`src/rtl/dma_pkg.sv`:
```
// Shared types for the DMA read-path blocks.
//   addr_t        : byte address / stride / line length
//   burst_len_t   : AXI ARLEN
//   sched_state_e : frame scheduler states
package dma_pkg;

  localparam int unsigned DMA_ADDR_W  = 32;
  localparam int unsigned BURST_LEN_W = 8;

  typedef logic [DMA_ADDR_W-1:0]  addr_t;
  typedef logic [BURST_LEN_W-1:0] burst_len_t;

  typedef enum logic [2:0] {
    IDLE,
    LINE_START,
    SETTLE,
    RUN,
    LINE_END
  } sched_state_e;

endpackage

```
`src/rtl/dma_ar_slot.sv`:
```
// Single-entry valid/ready holding register for one AR command {addr, len}.
// Ports:
//   clk_i, rst_ni      : clock, async active-low reset
//   load_i             : capture addr_i/len_i and raise valid_o
//   addr_i, len_i      : command to capture
//   ready_i            : downstream ready; clears valid_o unless reloaded
//   valid_o, addr_o, len_o : held command, stable while valid_o && !ready_i
module dma_ar_slot
  import dma_pkg::*;
#(
  parameter int unsigned ADDR_W = 32
) (
  input  logic              clk_i,
  input  logic              rst_ni,
  input  logic              load_i,
  input  logic [ADDR_W-1:0] addr_i,
  input  burst_len_t        len_i,
  input  logic              ready_i,
  output logic              valid_o,
  output logic [ADDR_W-1:0] addr_o,
  output burst_len_t        len_o
);

  logic              valid_q, valid_d;
  logic [ADDR_W-1:0] addr_q, addr_d;
  burst_len_t        len_q, len_d;

  // Load wins over the drain so a same-cycle reload would keep the slot full.
  always_comb begin
    valid_d = valid_q;
    addr_d  = addr_q;
    len_d   = len_q;
    if (load_i) begin
      valid_d = 1'b1;
      addr_d  = addr_i;
      len_d   = len_i;
    end else if (ready_i) begin
      valid_d = 1'b0;
    end
  end

  always_ff @(posedge clk_i or negedge rst_ni) begin
    if (!rst_ni) begin
      valid_q <= 1'b0;
      addr_q  <= ADDR_W'(0);
      len_q   <= BURST_LEN_W'(0);
    end else begin
      valid_q <= valid_d;
      addr_q  <= addr_d;
      len_q   <= len_d;
    end
  end

  assign valid_o = valid_q;
  assign addr_o  = addr_q;
  assign len_o   = len_q;

endmodule

```
`src/rtl/dma_frame_scheduler.sv`:
```
// Frame-level read-address sequencer. Accepts one frame descriptor, pulses the
// external offset former once per line and turns each (offset, len) it returns
// into an AXI AR command at line_base + offset.
// Ports:
//   clk_i, rst_ni                 : clock, async active-low reset
//   cfg_*                         : descriptor handshake (ready only in IDLE)
//   new_line_o, line_size_o       : line start pulse / beats-minus-1 to former
//   off_*                         : former output handshake
//   ar_addr_o/ar_len_o/ar_valid_o/ar_ready_i : AXI read-address channel
//   busy_o, done_o                : not-idle flag, end-of-frame pulse
// Optional: define DMA_FRAME_SCHED_ABORT_EN to add abort_i / aborted_o.
module dma_frame_scheduler
  import dma_pkg::*;
#(
  parameter int unsigned ADDR_W  = 32,
  parameter int unsigned DATA_W  = 64,
  parameter int unsigned LINES_W = 16
) (
  input  logic               clk_i,
  input  logic               rst_ni,
`ifdef DMA_FRAME_SCHED_ABORT_EN
  input  logic               abort_i,
  output logic               aborted_o,
`endif
  input  logic               cfg_valid_i,
  output logic               cfg_ready_o,
  input  logic [ADDR_W-1:0]  cfg_base_i,
  input  logic [ADDR_W-1:0]  cfg_stride_i,
  input  logic [ADDR_W-1:0]  cfg_line_m1_i,
  input  logic [LINES_W-1:0] cfg_lines_m1_i,
  output logic               new_line_o,
  output logic [ADDR_W-1:0]  line_size_o,
  input  logic [ADDR_W-1:0]  off_offset_i,
  input  burst_len_t         off_len_i,
  input  logic               off_last_i,
  input  logic               off_valid_i,
  output logic               off_ready_o,
  output logic [ADDR_W-1:0]  ar_addr_o,
  output burst_len_t         ar_len_o,
  output logic               ar_valid_o,
  input  logic               ar_ready_i,
  output logic               busy_o,
  output logic               done_o
);

  localparam int unsigned BYTES_PER_BEAT = DATA_W / 8;
  // Strides are whole-beat multiples: sub-beat bits are dropped on latch.
  localparam logic [ADDR_W-1:0] STRIDE_MASK = ~(ADDR_W'(BYTES_PER_BEAT - 1));

  sched_state_e       state_q, state_d;
  logic [ADDR_W-1:0]  line_base_q, line_base_d;
  logic [ADDR_W-1:0]  stride_q, stride_d;
  logic [ADDR_W-1:0]  line_m1_q, line_m1_d;
  logic [LINES_W-1:0] lines_m1_q, lines_m1_d;
  logic [LINES_W-1:0] row_q, row_d;
  logic               done_q, done_d;
  logic               cfg_ready_q, busy_q, new_line_q, off_ready_q;

  logic               slot_load_c;
  logic               slot_valid_nxt_c;
  logic               ar_hs_c;
  logic               off_hs_c;
  logic               abort_c;

  assign ar_hs_c  = ar_valid_o & ar_ready_i;
  assign off_hs_c = off_valid_i & off_ready_o;

  // Next-state and datapath updates.
  always_comb begin
    state_d     = state_q;
    line_base_d = line_base_q;
    stride_d    = stride_q;
    line_m1_d   = line_m1_q;
    lines_m1_d  = lines_m1_q;
    row_d       = row_q;
    done_d      = 1'b0;
    slot_load_c = 1'b0;

    unique case (state_q)
      IDLE: begin
        if (cfg_valid_i) begin
          line_base_d = cfg_base_i;
          stride_d    = cfg_stride_i & STRIDE_MASK;
          line_m1_d   = cfg_line_m1_i;
          lines_m1_d  = cfg_lines_m1_i;
          row_d       = LINES_W'(0);
          state_d     = LINE_START;
        end
      end
      LINE_START: state_d = abort_c ? IDLE : SETTLE;
      SETTLE:     state_d = abort_c ? IDLE : RUN;
      RUN: begin
        if (abort_c) begin
          // An in-flight AR must finish its handshake before we drop out.
          if (!ar_valid_o || ar_hs_c) begin
            state_d = IDLE;
          end
        end else if (off_hs_c) begin
          slot_load_c = 1'b1;
          if (off_last_i) begin
            state_d = LINE_END;
          end
        end
      end
      LINE_END: begin
        if (ar_hs_c) begin
          if (abort_c) begin
            state_d = IDLE;
          end else if (row_q == lines_m1_q) begin
            state_d = IDLE;
            done_d  = 1'b1;
          end else begin
            line_base_d = line_base_q + stride_q;
            row_d       = row_q + LINES_W'(1);
            state_d     = LINE_START;
          end
        end
      end
      default: state_d = IDLE;
    endcase
  end

  // Former may only hand over a burst when the slot will be empty next cycle.
  assign slot_valid_nxt_c = slot_load_c | (ar_valid_o & ~ar_ready_i);

  always_ff @(posedge clk_i or negedge rst_ni) begin
    if (!rst_ni) begin
      state_q     <= IDLE;
      line_base_q <= ADDR_W'(0);
      stride_q    <= ADDR_W'(0);
      line_m1_q   <= ADDR_W'(0);
      lines_m1_q  <= LINES_W'(0);
      row_q       <= LINES_W'(0);
      done_q      <= 1'b0;
      cfg_ready_q <= 1'b1;
      busy_q      <= 1'b0;
      new_line_q  <= 1'b0;
      off_ready_q <= 1'b0;
    end else begin
      state_q     <= state_d;
      line_base_q <= line_base_d;
      stride_q    <= stride_d;
      line_m1_q   <= line_m1_d;
      lines_m1_q  <= lines_m1_d;
      row_q       <= row_d;
      done_q      <= done_d;
      cfg_ready_q <= (state_d == IDLE);
      busy_q      <= (state_d != IDLE);
      new_line_q  <= (state_d == LINE_START);
      off_ready_q <= (state_d == RUN) & ~slot_valid_nxt_c;
    end
  end

`ifdef DMA_FRAME_SCHED_ABORT_EN
  logic abort_pend_q, abort_pend_d;
  logic aborted_q, aborted_d;

  // Abort is sticky until the frame actually leaves for IDLE.
  assign abort_c = abort_i | abort_pend_q;

  always_comb begin
    abort_pend_d = (state_q != IDLE) && (state_d != IDLE) && abort_c;
    aborted_d    = (state_q != IDLE) && (state_d == IDLE) && abort_c;
  end

  always_ff @(posedge clk_i or negedge rst_ni) begin
    if (!rst_ni) begin
      abort_pend_q <= 1'b0;
      aborted_q    <= 1'b0;
    end else begin
      abort_pend_q <= abort_pend_d;
      aborted_q    <= aborted_d;
    end
  end

  assign aborted_o = aborted_q;
`else
  assign abort_c = 1'b0;
`endif

  dma_ar_slot #(
    .ADDR_W (ADDR_W)
  ) u_ar_slot (
    .clk_i   (clk_i),
    .rst_ni  (rst_ni),
    .load_i  (slot_load_c),
    .addr_i  (line_base_q + off_offset_i),
    .len_i   (off_len_i),
    .ready_i (ar_ready_i),
    .valid_o (ar_valid_o),
    .addr_o  (ar_addr_o),
    .len_o   (ar_len_o)
  );

  assign cfg_ready_o = cfg_ready_q;
  assign busy_o      = busy_q;
  assign new_line_o  = new_line_q;
  assign off_ready_o = off_ready_q;
  assign done_o      = done_q;
  assign line_size_o = line_m1_q;

endmodule

```
`config.mk`:
```
export PLATFORM = ihp-sg13g2
export DESIGN_NAME = dma_frame_scheduler
export DESIGN_NICKNAME = d
export VERILOG_FILES = /design/src/rtl/dma_pkg.sv /design/src/rtl/dma_ar_slot.sv /design/src/rtl/dma_frame_scheduler.sv
export SDC_FILE = /design/constraint.sdc
export NUM_CORES = 1
export LEC_CHECK = 0
export BUFFER_PORTS_ARGS = -buffer_cell sg13g2_buf_1
export CORE_AREA = 30 30 223 226
export CTS_BUF_LIST = sg13g2_buf_8
export CTS_CLUSTER_DIAMETER = 60
export CTS_CLUSTER_SIZE = 8
export DETAILED_ROUTE_END_ITERATION = 8
export DIE_AREA = 0 0 253 256
export PLACE_DENSITY = 0.83
export SLEW_MARGIN = 0
export SYNTH_ARGS = -nofsm -noshare
export SYNTH_HDL_FRONTEND = slang
export SYNTH_SLANG_ARGS = --single-unit
```
`constraint.sdc`:
```
create_clock -name clk_i -period 6.1 [get_ports clk_i]
set_clock_uncertainty 0.1 [all_clocks]
set_input_delay 1.22 -clock clk_i [delete_from_list [all_inputs] [get_ports clk_i]]
set_output_delay 1.22 -clock clk_i [all_outputs]
set_load 0.03 [all_outputs]
```
Yosys cells after proc, flatten, opt, wreduce, memory -nomap -nowiden

Index checks and enable logic that the tools add are counted.

Add/sub/neg operators: 3
Equality and inequality tests: 10
Mux-type cells: 21
Bitwise operators: 7
Reduce and logical (&&, ||, !) cells: 7

Operators with widths:

| operator                | number |
|---|---|
| $mux W32                | 3 |
| $add A32 B32 Y32        | 2 |
| $pmux W32 S2            | 1 |
| $mux W16                | 3 |
| $pmux W16 S2            | 1 |
| $add A16 B1 Y16 const B | 1 |
| $eq A16 B16 Y1          | 1 |
| $pmux W3 S5             | 1 |
| $mux W3                 | 4 |
| $eq A3 B2 Y1 const B    | 3 |
| $mux W1                 | 8 |
| $eq A3 B1 Y1 const B    | 2 |
| $logic_not A3 Y1        | 2 |
| $ne A2 B2 Y1 const B    | 3 |
| $and A1 B1 Y1           | 4 |
| $reduce_and A4 Y1       | 1 |
| $reduce_bool A2 Y1      | 2 |
| $eq A3 B3 Y1 const B    | 1 |
| $reduce_bool A3 Y1      | 1 |
| $not A1 Y1              | 2 |
| $reduce_and A2 Y1       | 1 |
| $or A1 B1 Y1            | 1 |

Bits in registers: 174
Input bits: 158
Output and inout port bits: 78

Longest topological paths before layout

Gate-level depths: netlist (run 1).

Depth in word-level cells: 6
Gate-level depth with buffers: 18
Mapped depth without buffers: 14

By module

Synthesis (run 1) repeated with hierarchy kept, for this count alone.

Cells, all modules: 1117
Area total of the unflattened synthesis: 18854.5 sq um

Modules (own cells, without submodules):

| module              | times used | cells an instance | area each (sq um) |
|---|---|---|---|
| dma_frame_scheduler | 1          | 1029              | 15873.4 |
| dma_ar_slot         | 1          | 88                | 2981.1 |

Worst setup path before layout (run 1)

OpenSTA, ideal clock, no wires.

Kind: in2reg
Start: input port off_offset_i[1]
End: register u_ar_slot.addr_q[31] (netlist: u_ar_slot.addr_o[31])
Setup time: 0.124 ns
Arrival time: 3.128 ns
Data required time: 5.876 ns
Path slack: 2.748 ns
Stages on the path: 17
Buffers on the path: 3
Cell sequence: a22oi_1 > or4_1 > and4_2 > buf_2 > nor3_2 > a221oi_1 > buf_4 > a21o_2 > buf_8 > a21oi_2 > o21ai_1 > a221oi_1 > or2_1 > a221oi_1 > nor3_2 > a21oi_1 > or4_1

Longest elaborated chain between the ends: 1

Ends and longest elaborated chain:

| item                 | line                       | RTL |
|---|---|---|
| start, declared      | dma_frame_scheduler.sv:33  | `input logic [ADDR_W-1:0] off_offset_i,` |
| $add A32 B32 Y32     | dma_frame_scheduler.sv:187 | `.addr_i (line_base_q + off_offset_i),` |
| end signal, assigned | dma_ar_slot.sv:49          | `addr_q <= addr_d;` |
| end, declared        | dma_ar_slot.sv:25          | `logic [ADDR_W-1:0] addr_q, addr_d;` |

Every way passes these cells.
A chain may end at the register's enable or synchronous reset.

Worst setup path in the final report (run 1)

Start: input port off_offset_i[4]
End: register u_ar_slot.addr_q[31] (netlist: u_ar_slot.addr_o[31])

The elaborated chain is that of the path after synthesis.

==> flow_metrics.tcl, run 1 <==
set metrics [dict create \
    p_leak_nw 1141 \
    postLayoutCellArea_sq_um 20890 \
    nWellTaps 0 \
    cts.sinks 174 \
    worstPathRequired_ps 6180 \
    postCtsSetupRepairBufs 0 \
    yosysSeqAreaShare_pct 46.51 \
    area_growth_pct 14.00 \
    clock_latency_ps 310 \
    synth_top_area_share_pct 46.51 \
    worst_pin_slew_ps 573.7 \
    clk_pin_slew_worst_paths_ps 30 \
    syn_area_sq_um 18330 \
    drc 0 \
    vias_per_cell 6.212 \
    vias 8567 \
    drtIter0Drc 534 \
    total_power_mw 5.218 \
    period_needed_ps 3629 \
    wire_per_inst_um 29.81 \
    ctsResizeCount 0 \
    cts_tree "built" \
    synth.area.top_cells "dfrbpq_1 (47%), mux2_1 (8.5%), xnor2_1 (5.6%)" \
    fillers 1958 \
    instances_no_fill 1379 \
    cts_hold_buf 0 \
    final_layout_size_suffix_gt1_share_pct 4.496 \
    postRouteAntennaNets 0 \
    fmax_ghz 0.2756 \
    setup_viol 0 \
    post-route-period-util_pct 59.48 \
    place.gp.congestion 0.5512 \
    die_w_um 253 \
    portBuffers 232 \
    hold_violations 0 \
    hold_slack_ps 177.6 \
    row_count 51 \
    synth_seq_cells 174 \
    h-tree-depth 5 \
    violations "fanout limit" \
    grt_first_pass_wirelength_um 60440 \
    power_density_nw_per_um2 249.7 \
    avgSynthCellArea_sq_um 16.74 \
    track_usage_pct 8.117 \
    slew_violations 0 \
    initial_core_util_pct 49.39 \
    placed_cells_incl_taps 1316 \
    final_nets 1525 \
    fp.dieH_um 256 \
    antenna_found_initial 0 \
    grt_max_degree 17 \
    diodes 0 \
    cts_buffer_depth 3 \
    post_dp_cell_area_sq_um 19660 \
    numCtsBuffers 49 \
    critical_path_class "input pin to flip-flop" \
    r2r_cells 15 \
    grt_pass1_vias 8468 \
    r2r_slack_ps 3130 \
    slew_headroom_pct 77.12 \
    drt_wl_total_um 41110 \
    setup_tns_ps 0 \
    core_region_area_sq_um 37110 \
    cts_root_buf "buf_8" \
    maxCapViolCount 0 \
    yosys_warnings 1 \
    overflow 0 \
    syn-num-nets 1253 \
    outcome "finished with violations" \
    ys_types 36 \
    hold_class "flip-flop to flip-flop" \
    netlist_instances 1095 \
    path_max_fanout 5 \
    rsz0062_at_grt "false" \
    dieArea_sq_um 64770 \
    dp_hpwl_um 33460 \
    io_pins 236 \
    drtPass1Iterations 4 \
    cp.arrival_ps 3710 \
    crit_path_end_kind "flip-flop" \
    whs_path_depth 2 \
    fanout_violations 1 \
    yosysTopAreaCell "dfrbpq_1" \
    crit_path_start_kind "input pin" \
    irDropWorstVdd_mv 3.292 \
]
## cell usage after synthesis (all sizes together)
cell type	n
a21o	21
a21oi	52
a221oi	30
a22oi	14
and2	23
and3	9
and4	8
buf	93
dfrbpq	174
inv	71
mux2	86
nand2	87
nand2b	7
nand3	22
nand3b	1
nand4	8
nor2	81
nor2b	5
nor3	42
nor4	10
o21ai	113
or2	6
or3	9
or4	5
xnor2	71
xor2	47
## final timing paths
check	startpoint	to
min	u_ar_slot.addr_o[2]$_DFFE_PN0P_	u_ar_slot.addr_o[2]$_DFFE_PN0P_
max reg2reg	line_base_q[5]$_DFFE_PN0P_	u_ar_slot.addr_o[31]$_DFFE_PN0P_
min in group asynchronous	rst_ni	cfg_ready_o$_DFF_PN1_
max	off_offset_i[4]	u_ar_slot.addr_o[31]$_DFFE_PN0P_
max in group asynchronous	rst_ni	stride_q[20]$_DFFE_PN0P_
min reg2reg	u_ar_slot.addr_o[2]$_DFFE_PN0P_	u_ar_slot.addr_o[2]$_DFFE_PN0P_
## critical path, cell delays in order
cell      delay, ps
buf_1           100
o21ai_1         110
a221oi_1        120
o21ai_1         280
nor3_2          110
a221oi_1        290
a21o_2          250
a21oi_2          80
o21ai_1         180
a221oi_1        190
or2_1           170
a221oi_1        200
nor3_2          120
and4_1          110
or4_1           190
## cell type report
cell class / instances / area, sq um / area share, %
Multi-Input combinational cell: 757 / 8471 / 40.55
Timing Repair Buffer: 314 / 2279 / 10.91
Inverter: 71 / 386.5 / 1.850
Sequential cell: 174 / 8524 / 40.80
Clock inverter: 14 / 76.20 / 0.3647
Clock buffer: 49 / 1156 / 5.532
## cells by family (layout without fill, tap and decap cells)
| logic type | after synthesis | after routing | synth area share (%) |
|---|---|---|---|
| simple gates | 323 | 323 | 15.40 |
| compound gates | 230 | 230 | 12.96 |
| flops | 174 | 174 | 46.51 |
| buf+inv | 164 | 448 | 7.267 |
| xor+xnor | 118 | 118 | 9.346 |
| mux | 86 | 86 | 8.514 |
## metrics by stage
stage / worst slack (ps) / utilization, %
finish: 2471 / 56.31
CTS: 2479 / 56.31
global placement: 2209 / 52.99
detailed placement: 2151 / 52.99
floorplan: 2748 / -
global route: 2287 / 56.31
## power by group
part / internal [mW] / switching [mW] / total [mW]
combinational: 0.730 / 1.03 / 1.76
sequential: 2.23 / 0.279 / 2.51
clock: 0.595 / 0.350 / 0.946
## cell usage in the layout, fill, tap and decap left out
| master | netlist | layout |
|---|---|---|
| or4_1 | 4 | 4 |
| xor2_1 | 47 | 47 |
| or3_1 | 9 | 9 |
| a22oi_1 | 14 | 14 |
| a21oi_1 | 48 | 48 |
| and2_1 | 23 | 23 |
| nand3_1 | 22 | 22 |
| nand4_1 | 8 | 8 |
| inv_1 | 71 | 85 |
| a21oi_2 | 4 | 4 |
| nor3_1 | 40 | 40 |
| nand2b_1 | 7 | 7 |
| and3_1 | 9 | 9 |
| nor4_1 | 10 | 10 |
| dfrbpq_1 | 174 | 174 |
| a221oi_1 | 30 | 30 |
| nor2_1 | 81 | 81 |
| nor2b_1 | 5 | 5 |
| or4_2 | 1 | 1 |
| nor3_2 | 2 | 2 |
| xnor2_1 | 71 | 71 |
| a21o_1 | 20 | 20 |
| buf_8 | 11 | 49 |
| buf_1 | 67 | 314 |
| or2_1 | 3 | 3 |
| a21o_2 | 1 | 1 |
| nand2_1 | 87 | 87 |
| o21ai_1 | 113 | 113 |
| and4_2 | 2 | 2 |
| mux2_1 | 86 | 86 |
| and4_1 | 6 | 6 |
| nand3b_1 | 1 | 1 |
| or2_2 | 3 | 3 |
## state kept, by name, indices dropped and copies added (netlist names), 3 cells and up
| signal | flops |
|---|---|
| lines_m1_q | 16 |
| u_ar_slot.len_o | 8 |
| stride_q | 29 |
| line_base_q | 32 |
| row_q | 16 |
| line_size_o | 32 |
| u_ar_slot.addr_o | 32 |
| state_q | 3 |
## per-layer routing
metal / vias up / track usage, % / wire [um]
Metal3: 285 / 11.55 / 16120
Metal1: 4418 / - / -
Metal5: - / 0 / 0
Metal2: 3862 / 21.29 / 22830
Metal4: 2 / 0.8279 / 2158
Note: power is estimated with default switching activity, not from simulation.
==> run 2: changes to the inputs <==
Clock period 6.1 ns to 3.74 ns, I/O delays scaled along.
==> flow_metrics.tcl, run 2 (synthesized netlist as in run 1, its figures left out) <==
set metrics [dict create \
    outcome "finished with violations" \
    violations "fanout limit" \
    place.gp.congestion 0.5502 \
    grt_max_degree 17 \
    cts_tree "built" \
    crit_path_end_kind "flip-flop" \
    hold_slack_ps 178.6 \
    irDropWorstVdd_mv 6.170 \
    multiInputGateArea_sq_um 8471 \
    cts_hold_buf 0 \
    drtIter0Drc 603 \
    wire_per_inst_um 30.29 \
    total_power_mw 8.538 \
    fanout_violations 1 \
    clk_pin_slew_worst_paths_ps 30 \
    fmax_ghz 0.3376 \
    h-tree-depth 5 \
    critical_path_class "input pin to flip-flop" \
    final_layout_size_suffix_gt1_share_pct 4.483 \
    core_region_area_sq_um 37110 \
    cp_slowest_cell "a221oi_1" \
    worstPathRequired_ps 3830 \
    dp_hpwl_um 33730 \
    layout_common_cells "buf_1 (318), dfrbpq_1 (174), o21ai_1 (113)" \
    setup_tns_ps 0 \
    initial_core_util_pct 49.39 \
    drc 0 \
    path_delay_family "compound AO/OA/AOI/OAI gates" \
    drtPass1Iterations 5 \
    numCtsBuffers 49 \
    post-route-period-util_pct 79.20 \
    row_count 51 \
    vias 8700 \
    overflow 0 \
    grt_pass1_vias 8507 \
    clock_latency_ps 310 \
    drt_wl_total_um 41890 \
    fp.dieH_um 256 \
    regArea_sq_um 8524 \
    slew_headroom_pct 79.83 \
    fillers 1961 \
    vias_per_cell 6.291 \
    ctsResizeCount 0 \
    grt_first_pass_wirelength_um 62010 \
    crit_top_cell "a221oi_1" \
    crit_path_start_kind "input pin" \
    slew_violations 0 \
    track_usage_pct 8.335 \
    worst_pin_slew_ps 505.6 \
    p_leak_nw 1141 \
    postLayoutCellArea_sq_um 20920 \
    die_w_um 253 \
    cts_root_buf "buf_8" \
    dieArea_sq_um 64770 \
    r2r_slack_ps 1010 \
    power_density_nw_per_um2 408.1 \
    nWellTaps 0 \
    critical_path_buf_inv_count 1 \
    cp_cell_sequence "buf_1, o21ai_1, a221oi_1, o21ai_1, nor3_2, a221oi_1, a21o_2, a21oi_2, o21ai_1, a221oi_1, or2_1, a221oi_1, nor3_2, and4_1, or4_1" \
    max_stage_delay_ps 270 \
    antenna_found_initial 0 \
    cts_buffer_depth 3 \
    rsz0062_at_grt "false" \
    cts.sinks 174 \
    cp.arrival_ps 3050 \
    hold_violations 0 \
    portBuffers 232 \
    path_max_fanout 5 \
    post_dp_cell_area_sq_um 19690 \
    final_nets 1529 \
    hold_class "flip-flop to flip-flop" \
    postRouteAntennaNets 0 \
    setup_viol 0 \
    area_growth_pct 14.16 \
    layout_commonest_cell "buf_1" \
    diodes 0 \
    io_pins 236 \
    postCtsSetupRepairBufs 0 \
    final_util_pct 56.38 \
    maxCapViolCount 0 \
    period_needed_ps 2962 \
]
[run 2: metal layers]
| metal | wire (um) | vias to the layer above | global-route usage [%] | part of all wire, % |
|---|---|---|---|---|
| Metal1 | - | 4434 | - | - |
| Metal2 | 23590 | 3973 | 22.53 | 56 |
| Metal3 | 16290 | 289 | 11.64 | 39 |
| Metal4 | 1984 | 4 | 0.4674 | 4.7 |
| Metal5 | 25 | - | 0 | 0.060 |
[run 2: worst reg2reg max path: stages (launching register included)]
cell and delay (ps):
dfrbpq_1 240, buf_1 170, o21ai_1 110, a221oi_1 220
nor4_1 90, or3_1 170, a21oi_2 140, a22oi_1 160
nor3_1 210, nor2_1 110, o21ai_1 50, nand3_1 130
o21ai_1 270, o21ai_1 170, mux2_1 170, o21ai_1 70
[run 2: area by class of cell]
| type | count | area share [%] |
|---|---|---|
| inverter | 71 | 1.847 |
| timing repair buffer | 318 | 11.03 |
| sequential | 174 | 40.74 |
| clock inverter | 14 | 0.3642 |
| clock buffer | 49 | 5.524 |
| multi-input combinational | 757 | 40.49 |
[run 2: through the flow]
stage | worst slack, ps | std cells
after floorplan | 860.3 | 1095
after global placement | 508.1 | 1320
after detailed placement | 437.5 | 1320
after CTS | 780.6 | 1383
after global routing | 595.6 | 1383
final | 777.9 | 1383
[run 2: final timing paths]
check,start,end,cells past startpoint
worst max-delay path,off_offset_i[4],u_ar_slot.addr_o[31]$_DFFE_PN0P_,15
worst min-delay path,u_ar_slot.addr_o[11]$_DFFE_PN0P_,u_ar_slot.addr_o[11]$_DFFE_PN0P_,2
worst max register to register,line_base_q[5]$_DFFE_PN0P_,line_base_q[31]$_DFFE_PN0P_,15
worst min register to register,u_ar_slot.addr_o[11]$_DFFE_PN0P_,u_ar_slot.addr_o[11]$_DFFE_PN0P_,2
max in group asynchronous,rst_ni,line_size_o[20]$_DFFE_PN0P_,4
min in group asynchronous,rst_ni,u_ar_slot.valid_o$_DFFE_PN0P_,2
[run 2: report_power, final]
| group | switching (mW) | internal (mW) | total (mW) |
|---|---|---|---|
| clock network | 0.577 | 0.971 | 1.55 |
| registers | 0.460 | 3.64 | 4.10 |
| logic | 1.70 | 1.19 | 2.89 |
| total | 2.74 | 5.80 | 8.54 |
==> run 3: changes to the inputs <==
Settings changed: PLACE_DENSITY 0.83 to 0.86.
Clock period 3.74 ns to 2.7 ns, I/O delays scaled along.
==> flow_metrics.tcl, run 3 (synthesized netlist as in run 1, its figures left out) <==
set metrics [dict create \
    slew_headroom_pct 84.86 \
    drtIter0Drc 584 \
    rr_endpoint "u_ar_slot.addr_o[15]$_DFFE_PN0P_" \
    cts_hold_buf 0 \
    layout_commonest_cell "buf_1" \
    combPwrFrac_pct 34.5 \
    hold_slack_ps 177.7 \
    grt_pass1_vias 8655 \
    diodes 0 \
    switching_share_pct 32.10 \
    r2r-start "line_base_q[4]$_DFFE_PN0P_" \
    final_layout_size_suffix_gt1_share_pct 4.832 \
    cts_root_buf "buf_8" \
    instances_no_fill 1428 \
    max_stage_delay_ps 240 \
    hp-start "u_ar_slot.addr_o[13]$_DFFE_PN0P_" \
    p_sw_mw 3.830 \
    crit_path_end_kind "flip-flop" \
    initial_core_util_pct 49.39 \
    p_leak_nw 1116 \
    cp_slowest_cell "o21ai_1" \
    crit_top_cell "o21ai_1" \
    path_max_fanout 3 \
    grt_max_degree 17 \
    seqPwrFrac_pct 47.8 \
    drc 0 \
    layout_common_cells "buf_1 (357), dfrbpq_1 (174), o21ai_1 (113)" \
    total_power_mw 11.93 \
    critical_path_class "input pin to flip-flop" \
    slew_violations 0 \
    irDropWorstVdd_mv 10.60 \
    r2r_cells 15 \
    post-route-period-util_pct 94.58 \
    dieArea_sq_um 64770 \
    grt_first_pass_wirelength_um 63600 \
    io_pins 236 \
    place.gp.congestion 0.5524 \
    clk_pin_slew_worst_paths_ps 30 \
    core_region_area_sq_um 37110 \
    period_needed_ps 2554 \
    hold_class "flip-flop to flip-flop" \
    drt_wl_total_um 42950 \
    hold_violations 0 \
    min_to "u_ar_slot.addr_o[13]$_DFFE_PN0P_" \
    clockPowerShare_pct 17.7 \
    area_growth_pct 16.04 \
    postLayoutCellArea_sq_um 21270 \
    vias_per_cell 6.261 \
    worstPathRequired_ps 2790 \
    fmax_ghz 0.3916 \
    fillers 1975 \
    whs_path_depth 2 \
    cts_tree "built" \
    fanout_violations 1 \
    die_w_um 253 \
    setup_viol 0 \
    post-place-ws_ps -136.6 \
    outcome "finished with violations" \
    worst_pin_slew_ps 379.6 \
    wire_per_inst_um 30.08 \
    rsz0062_at_grt "false" \
    intPower_mw 8.101 \
    antenna_found_initial 0 \
    cp_cell_sequence "buf_1, o21ai_1, a221oi_1, o21ai_1, buf_1, o21ai_1, a221oi_1, o21ai_1, a21o_1, o21ai_1, nand2_1, a21o_1, o21ai_1, and2_1, and4_1, or3_1" \
    finalWorstSetupSlack_ps 146.3 \
    post_dp_cell_area_sq_um 20010 \
    h-tree-depth 5 \
    cts_buffer_depth 3 \
    clock_latency_ps 310 \
    dp_hpwl_um 35040 \
    final_nets 1574 \
    power_density_nw_per_um2 561.1 \
    r2r_slack_ps 180 \
    postRouteAntennaNets 0 \
    overflow 0 \
    violations "fanout limit" \
    portBuffers 232 \
    cts.sinks 174 \
    crit_path_start_kind "input pin" \
    vias 8941 \
    fp.dieH_um 256 \
    numCtsBuffers 49 \
    maxCapViolCount 0 \
    nWellTaps 0 \
    cp.arrival_ps 2640 \
    placed_cells_incl_taps 1363 \
    row_count 51 \
    track_usage_pct 8.536 \
    drtPass1Iterations 6 \
]
-- run 3: area by class of cell --
| class | count | area (sq um) | share of cell area [%] |
|---|---|---|---|
| Inverter | 71 | 386.5 | 1.817 |
| Timing Repair Buffer | 363 | 2645 | 12.44 |
| Sequential cell | 174 | 8524 | 40.08 |
| Clock inverter | 14 | 76.20 | 0.3583 |
| Multi-Input combinational cell | 757 | 8479 | 39.87 |
| Clock buffer | 49 | 1156 | 5.435 |
-- run 3: power groups by stage --
stage / clock, mW / sequential (mW) / combinational, mW
after global placement: 0 / 5.66 / 3.92
after floorplan: 0 / 5.85 / 2.98
final: 2.11 / 5.70 / 4.12
after global routing: 2.26 / 5.81 / 4.52
after detailed placement: 0 / 5.72 / 4.08
after CTS: 2.15 / 5.70 / 4.11
-- run 3: routing by layer --
layer	GRT usage [%]	wire length (um)	vias up
Metal1	-	-	4528
Metal5	0	11	-
Metal3	11.95	16900	342
Metal4	0.6276	2534	2
Metal2	22.89	23510	4069
-- run 3: worst max path at each step --
stage | start | end | slack, ps | depth (start not counted)
finish | off_offset_i[4] | u_ar_slot.addr_o[15]$_DFFE_PN0P_ | 150 | 16
global route | off_offset_i[1] | u_ar_slot.addr_o[15]$_DFFE_PN0P_ | 10 | 16
CTS | line_base_q[3]$_DFFE_PN0P_ | line_base_q[31]$_DFFE_PN0P_ | 120 | 14
detailed placement | off_offset_i[4] | u_ar_slot.addr_o[31]$_DFFE_PN0P_ | -140 | 15
global placement | off_offset_i[4] | u_ar_slot.addr_o[31]$_DFFE_PN0P_ | -100 | 15
floorplan | off_offset_i[1] | u_ar_slot.addr_o[31]$_DFFE_PN0P_ | 30 | 17
-- run 3: metrics by stage --
step | TNS [ps] | utilization (%)
6_report | 0 | 57.31
5_1_grt | 0 | 57.31
4_1_cts | 0 | 57.25
3_5_place_dp | -594.6 | 53.93
3_3_place_gp | -137.3 | 53.93
2_1_floorplan | 0 | -
-- run 3: repair_timing --
action	CTS	global route
gates resized for setup	0	1
setup buffers	0	2
endpoints found under the setup margin	0	3
-- run 3: worst max-delay path, delay by kind of cell --
| family | cells | cell delay [ps] |
|---|---|---|
| AOI/OAI and AO/OA | 10 | 1400 |
| and+or+nand+nor | 4 | 490 |
| buffers and inverters | 2 | 220 |
